File: src/rtl/uart_tx_pkg.sv
// Shared types and constants for the UART byte transmitter: FSM encoding, frame size, lane helpers.
package uart_tx_pkg;

   localparam int unsigned FRAME_BITS = 10;
   localparam int unsigned LANES      = 4;
   localparam int unsigned LANE_W     = 8;
   localparam int unsigned WORD_W     = LANES * LANE_W;
   localparam int unsigned BIT_CNT_W  = 3;

   localparam logic [LANES-1:0] META_LANE_MASK = 4'b1110;

   typedef enum logic [2:0] {
      IDLE   = 3'd0,
      SELECT = 3'd1,
      START  = 3'd2,
      DATA   = 3'd3,
      STOP   = 3'd4
   } tx_state_e;

   typedef struct packed {
      logic       found;
      logic [1:0] idx;
   } lane_sel_t;

   // Lowest lane whose skip bit is clear; found=0 when every lane is skipped.
   function automatic lane_sel_t next_lane(input logic [LANES-1:0] mask);
      lane_sel_t s;
      s.found = 1'b1;
      s.idx   = 2'd0;
      if (!mask[0])      s.idx = 2'd0;
      else if (!mask[1]) s.idx = 2'd1;
      else if (!mask[2]) s.idx = 2'd2;
      else if (!mask[3]) s.idx = 2'd3;
      else               s.found = 1'b0;
      return s;
   endfunction

   function automatic logic [LANE_W-1:0] lane_byte(input logic [WORD_W-1:0] word,
                                                   input logic [1:0]        idx);
      logic [LANE_W-1:0] b;
      case (idx)
         2'd0:    b = word[7:0];
         2'd1:    b = word[15:8];
         2'd2:    b = word[23:16];
         default: b = word[31:24];
      endcase
      return b;
   endfunction

endpackage

File: src/rtl/uart_byte_transmitter_baud.sv
// Baud counter: counts CLK_DIV clocks per serial bit and pulses bit_done on the last one.
module uart_baud_counter
   import uart_tx_pkg::*;
#(
   parameter int unsigned CLK_DIV   = 100,
   parameter int unsigned DIV_WIDTH = 7
) (
   input  logic clock,
   input  logic extReset_n,
   input  logic clear,
   input  logic enable,
   output logic bit_done
);

   localparam logic [DIV_WIDTH-1:0] LAST = DIV_WIDTH'(CLK_DIV - 1);

   logic [DIV_WIDTH-1:0] count;

   assign bit_done = enable && (count == LAST);

   always_ff @(posedge clock or negedge extReset_n) begin
      if (!extReset_n) begin
         count <= '0;
      end else if (clear) begin
         count <= '0;
      end else if (enable) begin
         count <= bit_done ? '0 : count + DIV_WIDTH'(1);
      end
   end

endmodule

File: src/rtl/uart_byte_transmitter.sv
// UART 8N1 transmitter for metadata bytes and lane-masked 32-bit sample words.
module uart_byte_transmitter
   import uart_tx_pkg::*;
#(
   parameter int unsigned CLK_DIV   = 100,
   parameter int unsigned DIV_WIDTH = 7
) (
   input  logic              clock,
   input  logic              extReset_n,
   input  logic              send,
   input  logic [WORD_W-1:0] wrdata,
   input  logic [LANES-1:0]  disabledGroups,
   input  logic              writeMeta,
   input  logic [LANE_W-1:0] meta_data,
   output logic              txd,
   output logic              busy,
   output logic              xmit_idle
);

   tx_state_e              state_q, state_d;
   logic [WORD_W-1:0]      word_q, word_d;
   logic [LANES-1:0]       mask_q, mask_d;
   logic [LANE_W-1:0]      shift_q, shift_d;
   logic [BIT_CNT_W-1:0]   bit_cnt_q, bit_cnt_d;
   logic                   txd_d;
   logic                   busy_d;
   logic                   bit_done;
   logic                   baud_clear;
   lane_sel_t              sel;

   // Counter sits at zero outside the timed states so every timed state starts a fresh bit.
   assign baud_clear = (state_q == IDLE) || (state_q == SELECT);
   assign sel        = next_lane(mask_q);
   assign xmit_idle  = (state_q == IDLE);

   uart_baud_counter #(
      .CLK_DIV   (CLK_DIV),
      .DIV_WIDTH (DIV_WIDTH)
   ) u_baud (
      .clock      (clock),
      .extReset_n (extReset_n),
      .clear      (baud_clear),
      .enable     (!baud_clear),
      .bit_done   (bit_done)
   );

   // Next-state, datapath and line value; lanes are retired by setting their skip bit.
   always_comb begin
      state_d   = state_q;
      word_d    = word_q;
      mask_d    = mask_q;
      shift_d   = shift_q;
      bit_cnt_d = bit_cnt_q;
      txd_d     = txd_q_hold();

      unique case (state_q)
         IDLE: begin
            if (writeMeta) begin
               word_d  = {(WORD_W - LANE_W)'(0), meta_data};
               mask_d  = META_LANE_MASK;
               state_d = SELECT;
            end else if (send) begin
               word_d  = wrdata;
               mask_d  = disabledGroups;
               state_d = SELECT;
            end
         end
         SELECT: begin
            if (sel.found) begin
               shift_d         = lane_byte(word_q, sel.idx);
               mask_d[sel.idx] = 1'b1;
               state_d         = START;
               txd_d           = 1'b0;
            end else begin
               state_d = IDLE;
            end
         end
         START: begin
            if (bit_done) begin
               state_d   = DATA;
               bit_cnt_d = '0;
               txd_d     = shift_q[0];
            end
         end
         DATA: begin
            if (bit_done) begin
               if (bit_cnt_q == BIT_CNT_W'(7)) begin
                  state_d = STOP;
                  txd_d   = 1'b1;
               end else begin
                  bit_cnt_d = bit_cnt_q + BIT_CNT_W'(1);
                  shift_d   = {1'b0, shift_q[LANE_W-1:1]};
                  txd_d     = shift_q[1];
               end
            end
         end
         STOP: begin
            if (bit_done) begin
               if (sel.found) begin
                  shift_d         = lane_byte(word_q, sel.idx);
                  mask_d[sel.idx] = 1'b1;
                  state_d         = START;
                  txd_d           = 1'b0;
               end else begin
                  state_d = IDLE;
               end
            end
         end
         default: begin
            state_d = IDLE;
            txd_d   = 1'b1;
         end
      endcase

      busy_d = (state_d != IDLE);
   end

   function automatic logic txd_q_hold();
      return txd;
   endfunction

   always_ff @(posedge clock or negedge extReset_n) begin
      if (!extReset_n) begin
         state_q   <= IDLE;
         word_q    <= '0;
         mask_q    <= '0;
         shift_q   <= '0;
         bit_cnt_q <= '0;
         txd       <= 1'b1;
         busy      <= 1'b0;
      end else begin
         state_q   <= state_d;
         word_q    <= word_d;
         mask_q    <= mask_d;
         shift_q   <= shift_d;
         bit_cnt_q <= bit_cnt_d;
         txd       <= txd_d;
         busy      <= busy_d;
      end
   end

endmodule

File: config.mk
export PLATFORM = asap7
export DESIGN_NAME = uart_byte_transmitter
export DESIGN_NICKNAME = d
export VERILOG_FILES = /design/src/rtl/uart_tx_pkg.sv /design/src/rtl/uart_byte_transmitter_baud.sv /design/src/rtl/uart_byte_transmitter.sv
export SDC_FILE = /design/constraint.sdc
export NUM_CORES = 1
export LEC_CHECK = 0
export BUFFER_PORTS_ARGS = -buffer_cell BUFx4_ASAP7_75t_R
export CORE_MARGIN = 2.5
export CORE_UTILIZATION = 55
export CORNER = TC
export CTS_BUF_LIST = BUFx8_ASAP7_75t_R
export CTS_CLUSTER_SIZE = 40
export DETAILED_ROUTE_END_ITERATION = 7
export PLACE_DENSITY_LB_ADDON = 0.08
export SETUP_SLACK_MARGIN = 20.0
export SYNTH_ARGS = -nofsm -noshare
export SYNTH_HDL_FRONTEND = slang
export SYNTH_HIERARCHICAL = 1
export SYNTH_MINIMUM_KEEP_SIZE = 0
export SYNTH_SLANG_ARGS = --single-unit
File: constraint.sdc
# times in ps, capacitances in fF
create_clock -name clock -period 870 [get_ports clock]
set_input_delay 0 -clock clock [delete_from_list [all_inputs] [get_ports clock]]
set_output_delay 0 -clock clock [all_outputs]
set_load 0.5 [all_outputs]
# --- After elaboration in Yosys (flattened, before gate mapping) ---
# Index checks and enable logic that the tools add are counted.
# W data, S select, Z words.
totals:
  ff_bits: 59
  input_bits: 48
  out_inout_bits: 3
  word_cells: 86
classes:
  n_addsub: 2
  n_lt_le_gt_ge: 2
  eq_ne: 13
  mux: 43
  n_bitwise: 2
  n_reduce_logical: 16
ops:
  columns: ["operator", "n"]
  rows:
  - ["$mux W32", 2]
  - ["$pmux W8 S3", 2]
  - ["$mux W8", 4]
  - ["$mux W3", 9]
  - ["$mux W4", 4]
  - ["$pmux W3 S5", 1]
  - ["$mux W7", 2]
  - ["$pmux W4 S3", 1]
  - ["$reduce_and A4 Y1", 3]
  - ["$mux W1", 10]
  - ["$mux W2", 5]
  - ["$reduce_bool A3 Y1", 3]
  - ["$add A7 B1 Y7 const B", 1]
  - ["$eq A7 B7 Y1 const B", 1]
  - ["$eq A3 B2 Y1 const B", 2]
  - ["$eq A3 B3 Y1 const B", 2]
  - ["$ne A2 B1 Y1 const B", 3]
  - ["$pmux W3 S2", 1]
  - ["$pmux W1 S5", 1]
  - ["$or A4 B4 Y4", 1]
  - ["$reduce_bool A2 Y1", 2]
  - ["$add A3 B1 Y3 const B", 1]
  - ["$eq A3 B1 Y1 const B", 1]
  - ["$logic_not A3 Y1", 1]
  - ["14 further kinds", 15]

# --- Logic depth before layout (Yosys ltp) ---
# Gate-level depths: netlist of run 1.
depth:
  ltp_word: 12
  ltp_mapped: 11

# --- By module ---
# Netlist of run 1, hierarchy kept.
modules_own_cells:
  columns: ["mod", "instances", "cells_per_inst", "area_each_um2", "seq_area_each_um2"]
  rows:
  - ["uart_byte_transmitter", 1, 304, 42.982, 19.712]
  - ["uart_baud_counter", 1, 37, 5.599, 2.654]

# --- Worst setup path after synthesis of run 1 ---
# No wires, ideal clock.
synth_path:
  path_type: "reg2reg"
  from: "register state_q[1]"
  to: "register mask_q[2]"
  setup_ps: 18.8
  arrival_ps: 358.6
  path_slack_ps: 492.7
  path_stages_with_launch: 12
  path_buffers: 2
  synth_period_minus_slack_ps: 377.3
  path_cell_list: "DFFASRHQNx1 -> BUFx3 -> AND2x2 -> INVx1 -> AND4x1 -> AND2x2 -> BUFx2 -> INVx1 -> OR3x1 -> AO21x1 -> OAI21x1 -> OA21x2"
synth_between:
  elab_chain_cells: 6
synth_lines:
  columns: ["item", "line_no", "rtl"]
  rows:
  - ["from (decl)", "uart_byte_transmitter.sv:20", "tx_state_e state_q, state_d;"]
  - ["from (signal assigned)", "uart_byte_transmitter.sv:132", "state_q <= state_d;"]
  - ["$eq A3 B1 Y1 / $logic_not A3 Y1 (equally long branches)", "uart_byte_transmitter.sv:32", "assign baud_clear = (state_q == IDLE) || (state_q == SELECT);"]
  - ["$logic_or A1 B1 Y1 (*)", "uart_byte_transmitter.sv:32", null]
  - ["via baud_clear", "uart_byte_transmitter.sv:28", "logic baud_clear;"]
  - ["$logic_not A1 Y1 (*)", "uart_byte_transmitter.sv:43", ".enable (!baud_clear),"]
  - ["$logic_and A1 B1 Y1 (*)", "uart_byte_transmitter_baud.sv:19", "assign bit_done = enable && (count == LAST);"]
  - ["via bit_done", "uart_byte_transmitter.sv:27", "logic bit_done;"]
  - ["$ne A2 B1 Y1 (no line) (*)", null, null]
  - ["$reduce_and A3 Y1 (no line) (*)", null, null]
  - ["to (signal assigned)", "uart_byte_transmitter.sv:134", "mask_q <= mask_d;"]
  - ["to (decl)", "uart_byte_transmitter.sv:22", "logic [LANES-1:0] mask_q, mask_d;"]
# Mark *: on every way through the listed nets, which the timed path passes. The rest lies on a longest branch.
# A chain may end at the register's enable or synchronous reset.

# --- Worst setup path after layout of run 1 ---
layout_path:
  from: "register state_q[1]"
  to: "register mask_q[1]"
# The elaborated chain is that of the path after synthesis.

==> flow_metrics.tcl, run 1 <==
set metrics [dict create \
    synth_cells 341 \
    setup_viol 0 \
    status "complete, no violations" \
    crit_path_end_kind "flop" \
    cts.sinks 59 \
    rsz0062_at_grt "false" \
    cp_max_fo 11 \
    power.net_switching_mw 0.136 \
    ys_top_cells_by_area "DFFASRHQNx1 46%, OR3x1 7.0%, OAI21x1 6.7%, INVx1 4.6%, OA211x2 3.8%" \
    power.leakage_nw 45.7 \
    gr-usage-all-layers_pct 6.05 \
    m2_length_um 359 \
    die_y_um 14.4 \
    yosysUniqueCellTypes 34 \
    first_global_vias 3402 \
    gp_congestion 0.560 \
    clk_latency_ps 53 \
    ios 51 \
    p_int_mw 0.253 \
    vias_per_cell 6.59 \
    rr_worst_depth 9 \
    top_usage_layer "M2" \
    synth.most_common_cell "DFFASRHQNx1" \
    skew_ps 3.00 \
    route.detailed.drc 0 \
    n_antenna_cell 0 \
    drv_slew 0 \
    cts_root_buf "BUFx8" \
    cts.reportedPaths.clkPinSlew_ps 14 \
    drtIter0Drc 128 \
    p_seq_share_pct 41.1 \
    reg2reg_from "state_q[1]" \
    worst_pin_slew_ps 264 \
    hold_viol 0 \
    die_area_um2 207 \
    finalCritPeriodShare_pct 46.9 \
    first_pass_iters 4 \
    finalWirelength_um 1010 \
    synth_seq_cells 59 \
    m4_usage_pct 2.20 \
    routed_wire_length_per_instance_um 1.79 \
    core-area_um2 85.8 \
    area_growth_pct 28.9 \
    cts_buffers 9 \
    rr_endpoint "mask_q[1]" \
    drive_above_1_share_pct 34.9 \
    synthTopCellsByCount "59 x DFFASRHQNx1, 51 x INVx1, 39 x OR3x1, 28 x OAI21x1" \
    p_clk_share_pct 19.7 \
    die_w_um 14.4 \
    hp-class "in2reg" \
    fin_crit_ps 408 \
    switching_share_pct 34.9 \
    yosysTopAreaCell "DFFASRHQNx1" \
    grt_max_degree 59 \
    m4_length_um 103 \
    synthArstFlopShare_pct 100 \
    grtUsagem2_pct 13.2 \
    fmax_ghz 2.45 \
    grt_pass1_wl_um 1670 \
    port_buffers 50 \
    comb_power_share_pct 39.2 \
    arrival_ps 442 \
    critPathLaunchType "flop" \
    globalRouteOverflowTotal 0 \
    syn-cell-area_um2 48.6 \
    required_ps 904 \
    yosysWarnings 33 \
    seq_area_frac_synth_pct 46.0 \
    dp_slack_ps 471 \
    initial_core_util_pct 56.6 \
    dp_hpwl_um 707 \
    m3_length_um 479 \
    slew_headroom_pct 17.4 \
    cp-startpoint "state_q[1]" \
    synthFlopType "DFFASRHQNx1" \
    syn_avg_cell_area_um2 0.142 \
    fin_ws_ps 462 \
    vias 3715 \
    power.density_nw_per_um2 6200 \
    max_cap_violations 0 \
    worstSetupPathType "reg2reg" \
    tns_ps 0 \
    ff2ff_setup_slack_ps 462 \
    htree_levels 3 \
    clockBufferDepth 2 \
    ir_worst_vdd_uv 1820 \
    endpoint "mask_q[1]" \
    cts_tree "done" \
    rows 34 \
    ant_nets 0 \
    grt_util_m3_pct 11.4 \
    synth.top_cell.area_share_pct 46.0 \
    nets 540 \
]
flip-flops by register name, indices dropped and copies added (netlist names):
name and flops:
busy 1, word_q 32, u_baud/count 7, txd 1, shift_q 8, bit_cnt_q 3, mask_q 4, state_q 3
what timing repair did:
item                      in CTS  in global routing
hold buffers                  52                  0
hold endpoints to repair      94                  0
gates resized for setup        0                  0
setup buffers                  0                  0
cell families after synthesis:
kind of cell | share of synthesized area, %
buf+inv | 8.19
xor+xnor | 1.35
flops | 46.0
other cells | 0.180
simple gates | 19.0
compound gates | 25.3
worst min-delay path by stage:
stage                           from    endpoint  slack (ps)  depth (start not counted)
after floorplan           extReset_n         txd         -27                          0
after global placement    extReset_n   word_q[4]          32                          1
after detailed placement  extReset_n   word_q[4]          34                          1
after CTS                 wrdata[14]  word_q[14]           1                          5
after global routing      wrdata[29]  word_q[29]           2                          5
final                     wrdata[14]  word_q[14]           2                          5
worst max-delay path, stage by stage, from the launching register on:
cell,delay [ps]
DFFASRHQNx1,90
AND2x2,45
INVx1,29
AND4x1,41
AND2x2,37
INVx1,30
OR3x1,34
AO21x1,37
AOI21x1,19
OA22x2,25
per-stage QoR:
step | hold WS (ps) | cells | total power [mW] | instance area, µm² | util (%)
6_report | 1.57 | 564 | 0.388 | 62.6 | 73.0
5_1_grt | 1.87 | 564 | 0.401 | 62.6 | 73.0
4_1_cts | 1.47 | 564 | 0.388 | 62.6 | 73.0
3_5_place_dp | 34.2 | 497 | 0.308 | 56.6 | 65.9
3_3_place_gp | 31.8 | 497 | 0.306 | 56.6 | 65.9
2_1_floorplan | -26.7 | 398 | 0.287 | 51.1 | -
cell usage in the layout (no fill, tap or decap), types with 2 or more instances in the layout:
master	n
AND2x2	8
AND3x1	8
AND4x1	4
AND5x1	2
AO21x1	11
AO21x2	3
AOI211x1	2
AOI21x1	14
AOI22x1	7
BUFx2	52
BUFx4	50
BUFx8	12
DFFASRHQNx1	59
INVx1	52
INVx2	3
NAND2x1	16
NOR2x1	10
OA211x2	16
OA21x2	9
OA22x2	9
OAI21x1	28
OAI22x1	2
OR2x2	4
OR3x1	39
OR4x1	7
TIEHIx1	59
XOR2x2	2
layout make-up:
type / count / area [µm²]
Clock buffer: 12 / 2.10
Clock inverter: 3 / 0.160
Fill cell: 459 / 23.2
Inverter: 52 / 2.29
Multi-Input combinational cell: 208 / 22.1
Sequential cell: 59 / 22.4
Tap cell: 68 / 1.98
Tie cell: 59 / 2.58
Timing Repair Buffer: 103 / 8.98
layer usage:
layer  vias up  part of all wire (%)
M6           0                     0
M2        2039                    36
M4          47                    10
M7           -                     0
M5           0                   6.6
M1        1411                     -
M3         218                    47
power by group through the flow:
| stage | Clock [mW] | Sequential (mW) | Combinational (mW) |
|---|---|---|---|
| final | 0.0764 | 0.160 | 0.152 |
| after global routing | 0.0797 | 0.162 | 0.160 |
| after CTS | 0.0768 | 0.159 | 0.152 |
| after detailed placement | 0 | 0.161 | 0.147 |
| after global placement | 0 | 0.160 | 0.145 |
| after floorplan | 0 | 0.150 | 0.137 |
Note: power is estimated with default switching activity, not from simulation.
==> run 2: changes to the inputs <==
clock period = 420 ps   (was 870 ps; I/O delays follow)
==> run 2 against run 1 <==
- utilization increased by 0.54 points
- critical path depth unchanged
- combinational power increased by 120%
- design area increased by 0.75%
- hold slack improved by 1.1 ps
- worst setup slack got worse by 400 ps
- clock-buffer cell count unchanged
- sequential power increased by 100%
- final cell count increased by 0.89%
- clock power increased by 110%
- sequential share of layout area decreased by 0.26 points
- largest power group is now combinational cells
==> flow_metrics.tcl, run 2 (synthesis gave the netlist of run 1 again) <==
set metrics [dict create \
    status "complete, no violations" \
    mostFrequentLayoutCells "59 x DFFASRHQNx1, 59 x TIEHIx1, 52 x BUFx2, 51 x INVx1, 50 x BUFx4" \
    die_y_um 14.4 \
    drtIter0Drc 144 \
    grt_max_degree 59 \
    routed_wire_length_per_instance_um 1.83 \
    cts.reportedPaths.clkPinSlew_ps 15 \
    max_cap_violations 0 \
    ant_nets 0 \
    power.net_switching_mw 0.286 \
    critPathLaunchType "flop" \
    rows 34 \
    crit_path_end_kind "flop" \
    area_growth_pct 29.8 \
    p_int_mw 0.528 \
    vias 3686 \
    placed_cells 501 \
    clk_latency_ps 53 \
    clockBufferDepth 2 \
    largest_reg_flops 32 \
    reg_top3 "word_q: 32 flops, shift_q: 8 flops, u_baud/count: 7 flops" \
    arrival_ps 394 \
    cts_root_buf "BUFx8" \
    power.density_nw_per_um2 12900 \
    htree_levels 3 \
    first_pass_iters 4 \
    fin_crit_ps 360 \
    first_global_vias 3444 \
    gp_congestion 0.550 \
    die_w_um 14.4 \
    finalCritPeriodShare_pct 85.6 \
    ctsResizeCount 0 \
    m4_length_um 108 \
    cts_buffers 9 \
    route.detailed.drc 0 \
    fillers 445 \
    multi_input_comb_area_um2 22.1 \
    switching_share_pct 35.2 \
    skew_ps 3.23 \
    m2_length_um 361 \
    slew_headroom_pct 21.0 \
    p_clk_share_pct 20.0 \
    ir_worst_vdd_uv 3750 \
    comb_power_share_pct 40.4 \
    drive_above_1_share_pct 35.7 \
    die_area_um2 207 \
    setup_viol 0 \
    hold_viol 0 \
    stdcell_count 569 \
    worst_pin_slew_ps 253 \
    n_antenna_cell 0 \
    m3_length_um 509 \
    initial_core_util_pct 56.6 \
    globalRouteOverflowTotal 0 \
    gr-usage-all-layers_pct 6.08 \
    worstSetupPathType "reg2reg" \
    power.leakage_nw 46.5 \
    finalWirelength_um 1040 \
    dp_hpwl_um 742 \
    seq_area_um2 22.4 \
    rsz0062_at_grt "false" \
    ios 51 \
    grt_pass1_wl_um 1680 \
    required_ps 455 \
    p_seq_share_pct 39.6 \
    regMostFlops "word_q" \
    nets 544 \
    hp-class "in2reg" \
    fmax_ghz 2.78 \
    cts.sinks 59 \
    vias_per_cell 6.48 \
    drv_slew 0 \
    cp_max_fo 9 \
    cts_tree "done" \
    port_buffers 50 \
    tns_ps 0 \
    core-area_um2 85.8 \
]
run 2: changes by cell type in the layout (fill, tap and decap cells not counted):
| cell | delta |
|---|---|
| INVx1 | -1 |
| INVx3 | +3 |
| BUFx3 | +4 |
| INVx2 | -1 |
run 2: layout make-up:
class,count,area share (%)
well taps,68,3.14
repair buffers,107,14.8
clock buffers,12,3.33
flip-flops and latches,59,35.5
inverters,52,3.63
multi-input cells,208,35.1
clock inverters,4,0.439
tie cells,59,4.09
run 2: routing by layer:
layer  vias to the layer above  GRT usage (%)
M1                        1420              -
M5                           2           2.79
M4                          48           2.31
M6                           0              0
M7                           -              0
M2                        1998           12.9
M3                         218           11.7
run 2: stage by stage:
step	area [µm²]	total power, mW	worst slack, ps	utilization [%]	hold WS (ps)
floorplan	51.1	0.594	42.7	-	-26.7
global placement	56.9	0.637	73.2	66.4	33.0
detailed placement	56.9	0.643	67.1	66.4	31.9
CTS	63.1	0.815	61.2	73.5	1.37
global route	63.1	0.841	48.9	73.5	1.99
finish	63.1	0.814	60.3	73.5	2.65
run 2: worst paths after layout:
check	start	endpoint	slack, ps	cells after the start
max	state_q[2]	mask_q[1]	60	9
max reg2reg	state_q[2]	mask_q[1]	60	9
min	wrdata[29]	word_q[29]	3	5
max in group asynchronous	extReset_n	mask_q[3]	298	5
min reg2reg	word_q[19]	word_q[19]	56	1
min in group asynchronous	extReset_n	txd	6	5
run 2: critical path, stage by stage (launching register included):
cell and delay [ps]:
DFFASRHQNx1 60, AND2x2 34, INVx1 27, AND4x1 40
AND2x2 37, INVx1 28, OR3x1 34, AO21x1 37
AOI21x1 18, OA22x2 24
run 2: power groups by stage:
stage,combinational [mW],clock [mW],sequential [mW]
6_report,0.328,0.163,0.322
5_1_grt,0.345,0.169,0.327
4_1_cts,0.328,0.164,0.322
3_5_place_dp,0.318,0,0.325
3_3_place_gp,0.313,0,0.324
2_1_floorplan,0.284,0,0.310
run 2: repair_timing:
item,4_1_cts,5_1_grt
hold buffers,52,0
setup buffers,0,0
hold endpoints to repair,95,0
